File: config.mk
export PLATFORM = ihp-sg13g2
export DESIGN_NAME = expr_string_tx
export DESIGN_NICKNAME = d
export VERILOG_FILES = /design/src/rtl/expr_string_tx.sv
export SDC_FILE = /design/constraint.sdc
export NUM_CORES = 1
export LEC_CHECK = 0
export ABC_AREA = 1
export BUFFER_PORTS_ARGS = -buffer_cell sg13g2_buf_2
export CORE_MARGIN = 24
export CORE_UTILIZATION = 51
export CTS_CLUSTER_DIAMETER = 150
export DETAILED_ROUTE_END_ITERATION = 6
export PLACE_DENSITY = 0.79
export RECOVER_POWER = 25
export SYNTH_ARGS = -nofsm -noshare
export SYNTH_HDL_FRONTEND = slang
export SYNTH_SLANG_ARGS = --single-unit
File: constraint.sdc
create_clock -name clk -period 1 [get_ports clk]
set_input_delay 0.2 -clock clk [delete_from_list [all_inputs] [get_ports clk]]
set_output_delay 0.2 -clock clk [all_outputs]
set_load 0.03 [all_outputs]
File: src/rtl/expr_string_tx.sv
// expr_string_tx: serializes a latched list of decimal operands and '+'/'*'
// operators into ASCII characters for the expression-string recognizer.
// Sequence per string: one recognizer clear cycle, the characters with a
// valid/ready handshake, then a one-cycle done pulse.
module expr_string_tx #(
    parameter int MAX_OPS = 4,
    parameter int IDX_W   = 3
) (
    input  logic                   clk,
    input  logic                   clr,
    input  logic                   start,
    input  logic [IDX_W-1:0]       n_ops,
    input  logic [4*MAX_OPS-1:0]   digits,
    input  logic [MAX_OPS-2:0]     ops,
    input  logic                   ch_ready,
    output logic                   busy,
    output logic                   str_clr,
    output logic [7:0]             ch,
    output logic                   ch_valid,
    output logic                   done,
    output logic                   err
);

    typedef enum logic [2:0] {
        IDLE,
        SYNC,
        DIGIT,
        OP,
        DONE
    } state_t;

    // Operand/operator tables are padded to the full index range so any
    // idx value selects a defined entry without a width mismatch.
    localparam int              SLOTS = 2 ** IDX_W;
    localparam logic [IDX_W-1:0] MAX_N = IDX_W'(MAX_OPS);

    state_t               state_reg;
    logic [IDX_W-1:0]     idx_reg;
    logic [IDX_W-1:0]     n_ops_reg;
    logic [4*MAX_OPS-1:0] digits_reg;
    logic [MAX_OPS-2:0]   ops_reg;

    logic [3:0]           operand [SLOTS];
    logic [SLOTS-1:0]     op_vec;

    logic [IDX_W-1:0]     idx_inc;
    logic [3:0]           cur_digit;
    logic [3:0]           nxt_digit;
    logic                 last_operand;
    logic                 start_ok;

    // Unpack the latched operands and operators into index-addressable tables.
    generate
        for (genvar gi = 0; gi < SLOTS; gi++) begin : g_slot
            if (gi < MAX_OPS) begin : g_operand
                assign operand[gi] = digits_reg[4*gi +: 4];
            end else begin : g_operand_pad
                assign operand[gi] = 4'd0;
            end
            if (gi < MAX_OPS - 1) begin : g_op
                assign op_vec[gi] = ops_reg[gi];
            end else begin : g_op_pad
                assign op_vec[gi] = 1'b0;
            end
        end
    endgenerate

    // ASCII for one operand; anything outside 0..9 becomes '?'.
    function automatic logic [7:0] digit_char(input logic [3:0] d);
        return (d > 4'd9) ? 8'd63 : (8'd48 + {4'd0, d});
    endfunction

    // Current/next operand lookup and start qualification.
    always_comb begin
        idx_inc      = idx_reg + IDX_W'(1);
        cur_digit    = operand[idx_reg];
        nxt_digit    = operand[idx_inc];
        last_operand = (idx_reg == (n_ops_reg - IDX_W'(1)));
        start_ok     = start && (n_ops != '0) && (n_ops <= MAX_N);
    end

    // Sequencer with registered outputs: each transition loads the outputs
    // that belong to the state being entered.
    always_ff @(posedge clk) begin
        if (!clr) begin
            state_reg  <= IDLE;
            idx_reg    <= '0;
            n_ops_reg  <= '0;
            digits_reg <= '0;
            ops_reg    <= '0;
            busy       <= 1'b0;
            str_clr    <= 1'b0;
            ch         <= 8'd0;
            ch_valid   <= 1'b0;
            done       <= 1'b0;
            err        <= 1'b0;
        end else begin
            case (state_reg)
                IDLE: begin
                    busy     <= 1'b0;
                    str_clr  <= 1'b0;
                    ch       <= 8'd0;
                    ch_valid <= 1'b0;
                    done     <= 1'b0;
                    if (start_ok) begin
                        digits_reg <= digits;
                        ops_reg    <= ops;
                        n_ops_reg  <= n_ops;
                        idx_reg    <= '0;
                        err        <= 1'b0;
                        busy       <= 1'b1;
                        str_clr    <= 1'b1;
                        state_reg  <= SYNC;
                    end
                end
                SYNC: begin
                    // idx is 0 here, so cur_digit is the first operand.
                    str_clr   <= 1'b0;
                    ch_valid  <= 1'b1;
                    ch        <= digit_char(cur_digit);
                    if (cur_digit > 4'd9) begin
                        err <= 1'b1;
                    end
                    state_reg <= DIGIT;
                end
                DIGIT: begin
                    if (ch_ready) begin
                        if (last_operand) begin
                            ch_valid  <= 1'b0;
                            ch        <= 8'd0;
                            done      <= 1'b1;
                            state_reg <= DONE;
                        end else begin
                            ch        <= op_vec[idx_reg] ? 8'd42 : 8'd43;
                            state_reg <= OP;
                        end
                    end
                end
                OP: begin
                    if (ch_ready) begin
                        idx_reg   <= idx_inc;
                        ch        <= digit_char(nxt_digit);
                        if (nxt_digit > 4'd9) begin
                            err <= 1'b1;
                        end
                        state_reg <= DIGIT;
                    end
                end
                DONE: begin
                    done      <= 1'b0;
                    busy      <= 1'b0;
                    state_reg <= IDLE;
                end
                default: begin
                    busy      <= 1'b0;
                    str_clr   <= 1'b0;
                    ch        <= 8'd0;
                    ch_valid  <= 1'b0;
                    done      <= 1'b0;
                    state_reg <= IDLE;
                end
            endcase
        end
    end

endmodule

### Word level (Yosys, flattened, before mapping)

Cells that the tools add are included.

* logic and storage cells: 91
* output and inout bits: 13
* register bits: 41

* reduce and logical (&&, ||, !) cells: 17
* order comparisons: 6
* bitwise gates (word level): 5
* add/subtract/negate cells: 4
* equality and inequality tests: 11
* mux-type cells: 37

Operators with widths (count)
* 8-bit one-hot mux with 4 select lines: 1
* 4-bit binary-select mux with 3-bit select: 2
* 3-bit two-way mux: 6
* 4-bit two-way mux: 4
* 8-bit two-way mux: 2
* 3-bit AND reduction: 5
* 6-bit by 4-bit adder with 7-bit output, first input constant: 2
* 7-bit two-way mux: 2
* 2-bit != test, second input constant: 6
* 3-bit one-hot mux with 4 select lines: 1
* 1-bit two-way mux: 11
* 4-bit >= comparator, second input constant: 2
* 4-bit > comparator, second input constant: 2
* 3-bit NOT with 4-bit output: 2
* 3-bit by 2-bit equality test with 1-bit output, second input constant: 2
* 6-bit two-way mux: 1
* 1-bit one-hot mux with 2 select lines: 3
* 1-bit one-hot mux with 3 select lines: 2
* 3-bit one-hot mux with 2 select lines: 1
* 3-bit nonzero test: 2
* 3-bit OR reduction: 2
* 5-bit AND reduction: 1
* 3-bit by 4-bit less-than comparator with 1-bit output, second input constant: 1
* 2-bit OR reduction: 2
* 12 further kinds: 15

### Logic depth before layout (Yosys ltp)

* depth in word-level cells: 9
* mapped depth: 12
* depth with buffers taken out: 12

### Least setup slack after synthesis

OpenSTA, ideal clock, no wires.

* kind: register to register
* start point: reg idx_reg[0]
* end point: reg ch[0]
* path slack: -0.033 ns
* path buffers: 1
* clock period less this slack: 1.033 ns
* data arrival time: 0.914 ns
* required time: 0.881 ns
* stages on the path, launching flop included: 13
* path through: dfrbpq_1 buf_16 nor2_2 nand2_1 nand2_1 nor2_1 nor2_2 nand2_2 nand2b_2 nand2_2 nand2_2 nor2b_2 nor2_2

* longest elaborated chain between the ends: 9

RTL lines
* start, declared: RTL line 38 `logic [IDX_W-1:0] idx_reg;`
* start signal, assigned: RTL line 141 `idx_reg <= idx_inc;`
* 3-bit by 1-bit adder with 3-bit output: RTL line 75 `idx_inc = idx_reg + IDX_W'(1);`
* 3-bit NOT with 4-bit output (implied by the code): RTL line 77 `nxt_digit = operand[idx_inc];`
* 4-bit binary-select mux with 3-bit select: RTL line 77
* 4-bit two-way mux (implied by the code) (2 in a row): RTL line 77
* 6-bit by 4-bit adder with 7-bit output or 4-bit > comparator (tied branches): RTL line 70 `return (d > 4'd9) ? 8'd63 : (8'd48 + {4'd0, d});`
* 7-bit two-way mux: RTL line 70
* 8-bit two-way mux: RTL line 140 `if (ch_ready) begin`
* 8-bit one-hot mux with 4 select lines (*): RTL line 98 `case (state_reg)`
* end signal, assigned: RTL line 120 `ch <= digit_char(cur_digit);`
* end signal, assigned: RTL line 134 `ch <= op_vec[idx_reg] ? 8'd42 : 8'd43;`
* end signal, assigned: RTL line 142 `ch <= digit_char(nxt_digit);`
* end, declared: RTL line 18 `output logic [7:0] ch,`

Every way passes the cells marked *; elsewhere a longest branch is shown, timed or not. The select of a mux whose other input is x is not followed.
A chain may end at the register's enable or synchronous reset.

### Final worst setup path

* start point: reg idx_reg[1]
* end point: reg ch_valid

* longest elaborated chain between the ends: 3

RTL lines
* 3-bit equality test: RTL line 78 `last_operand = (idx_reg == (n_ops_reg - IDX_W'(1)));`
* 2-bit != test (no source line)
* 3-bit AND reduction (no source line)
* end signal, assigned: RTL line 94 `ch_valid <= 1'b0;`
* end signal, assigned: RTL line 103 `ch_valid <= 1'b0;`
* end signal, assigned: RTL line 119 `ch_valid <= 1'b1;`
* end, declared: RTL line 19 `output logic ch_valid,`

Every way passes these cells.

==> metrics.md <==
| Metric | Value |
|---|---|
| Max FFs per register | 16 |
| H-tree depth | 3 |
| Dpl hpwl | 6750 um |
| Worst setup path start | idx_reg[1] |
| Vias in the first global route | 2410 |
| Fin cells | 459 |
| YS warnings | 1 |
| Worst Path Max Fanout | 8 |
| Synth Cell Area | 4100 um^2 |
| Clk sinks | 39 |
| Detailed-router iteration count before antenna repair | 4 |
| Highest clock rate | 869 MHz |
| Post-synthesis cell type count | 24 |
| Die area | 18900 um^2 |
| Measured slew at the worst slew-check pin | 0.209 ns |
| Pwr/cell area | 1000 nW/um^2 |
| Unrepaired setup endpoints after global routing | yes |
| Fin nets | 480 |
| I/O pins | 39 |
| Post-synth top cells | 50 x nand2_1, 45 x a21oi_1, 41 x inv_1 |
| Flops & latches, synth | 39 |
| CTS Root Cell | buf_4 |
| PortBufs | 36 |
| Synth Instances | 297 |
| Placed cells | 431 |
| Chip Width | 138 um |
| Compound-gate portion of the synthesized area | 19.6% |
| Final instance area | 5680 um^2 |
| Hold Vio Cnt, Final | 0 |
| Pins over their fanout limit | 0 |
| Period utilization | 115% |
| Worst-skew pair later-pin latency | 0.23 ns |
| Outcome | complete, but fails checks |
| Routed vias | 2380 |
| Metal3 wire length | 3560 um |
| CP cell instances | buf_1, xor2_1, a21oi_2, nor2_2, nand2_2, nand2_2, buf_1, nand3_1, nand2_1, a21oi_2 |
| R2r startpoint | idx_reg[1] |
| Failing checks | setup timing |
| Total power | 5.70 mW |
| CP bufs+invs | 2 |
| Layout cell share with drive strength beyond 1 | 25.9% |
| GR Overflow Total | 0 |
| Vias per cell | 5.19 |
| Multiplexer area fraction after synthesis | 0% |
| Post-route clock skew | 0.00421 ns |
| Initial antenna violation count | 0 |
| CP delay by family, top | simple AND/OR/NAND/NOR gates |
| Max Cap Viol | 0 |
| Worst path slowest cell | dfrbpq_2 |
| Area grow syn2layout | 38.7% |
| Worst slew margin | 91.7% |
| Drt first-iter violations | 201 |
| # setup viols final | 14 |
| Tap cells | 0 |
| Hold Crit Class | in2reg |
| First-pass GRT wire length | 14100 um |
| Simple-Gate Fraction of Synth Area | 21.8% |
| Row cnt | 23 |
| Core area | 7760 um^2 |
| Worst-case clock buffer depth | 2 |
| Pre-CTS WS | -0.125 ns |
| Initial core utilization | 52.8% |
| Post-DRT Antenna Nets | 0 |
| WP data required | 1.11 ns |
| Largest net degree at the start of global routing | 9 |
| Routed len/inst | 19.9 um |
| DR DRC count | 0 |
| Sequential area share after synthesis | 46.6% |
| Die H | 138 um |
| CP arrival | 1.26 ns |
| CTS tree | done |
| Ys flop type | dfrbpq_1 |
| Post-Route WL | 9140 um |
| Main area contributors after synthesis | dfrbpq_1 47%, a21oi_1 10%, nand2_1 8.9% |
| Xor/xnor share of the synthesized area | 1.77% |
| Minimum clock period | 1.15 ns |
| Metal4 Wirelength | 296 um |
| Crit-path max cell delay | 0.25 ns |
| Gr usage total | 6.41% |
| Placed cell area | 5180 um^2 |
| Reg clk slew, reported paths | 0.05 ns |
| WS Path Type | reg2reg |
| Max VDD drop | 15.6 mV |
| Metal2 WL | 5280 um |
| Fin Hold WS | 0.131 ns |
| CP startpoint kind | register |
| Antenna diode count | 0 |
| Mean Syn Cell Area | 13.8 um^2 |
| Setup crit end kind | register |
| Slew Limit Fails | 0 |
| Num CTS Buffers | 9 |
| Leakage | 160 nW |
| Yosys top cell by area | dfrbpq_1 |
| Main combinational cell family by area after synthesis | simple AND/OR/NAND/NOR gates |
| Worst setup margin | -0.150 ns |
| Hold bufs inserted after CTS | 0 |
| Gpl congestion | 0.486 |
| Area share of the largest cell type after synthesis | 46.6% |
| Min-delay src | digits[14] |
| Most common cell in the netlist | nand2_1 |
==> worst paths after layout <==
path | endpoint | depth (start not counted) | slack [ns]
setup / recovery | ch_valid | 10 | -0.15
hold / removal | digits_reg[14] | 3 | 0.13
setup reg to reg | ch_valid | 10 | -0.15
hold reg to reg | ch[4] | 2 | 0.30
==> routing by layer <==
layer	global-route usage [%]	share of wire, %	up-vias
Metal5	0	0	-
Metal3	9.58	39	52
Metal2	17.0	58	1054
Metal1	-	-	1274
Metal4	0	3.2	0
==> final cells by class <==
type | instances | area [um^2]
clock inverter | 1 | 5.44
clock buffer | 15 | 174
sequential | 39 | 1920
timing repair buffer | 120 | 1120
multi-input combinational | 199 | 1900
tie | 41 | 298
inverter | 44 | 267
fill | 395 | 2080
==> placed cells by master (no fill, tap or decap), drive strengths merged <==
master and instances:
buf 135, nand2 59, a21oi 45, inv 45, tiehi 39, dfrbpq 39, o21ai 37, nor2 22
nand3 16, nor3 5, xnor2 4, a22oi 4, nand2b 3, nor2b 2, tielo 2, xor2 1
a221oi 1
==> kinds of logic after synthesis <==
family                    count (synthesis)
DFF                                      39
xor gates and xnor gates                  5
and+or+nand+nor                         107
other                                     2
AOI/OAI and AO/OA                        87
buffers and inverters                    57
==> stage by stage <==
step | TNS (ns) | utilization [%]
final | -1.31 | 73.2
after global routing | -2.78 | 73.2
after CTS | -0.409 | 70.9
after detailed placement | -2.68 | 66.8
after global placement | -1.41 | 66.8
after floorplan | -0.00830 | -
==> repair_timing <==
action / 4_1_cts / 5_1_grt
resized for setup: 24 / 28
setup endpoints to repair: 23 / 32
gates cloned: 0 / 0
setup buffers: 6 / 6
pin swaps: 13 / 18
==> power breakdown <==
group | internal, mW | switching [mW]
sequential | 2.67 | 0.186
clock | 0.400 | 0.378
combinational | 0.894 | 1.18
total | 3.96 | 1.74
==> tightest hold or removal path: cells and delay by family <==
kind	cells	cell delay (ns)
buffers and inverters	2	0.09
AO/OA/AOI/OAI	1	0.04
Note: power is estimated with default switching activity, not from simulation.
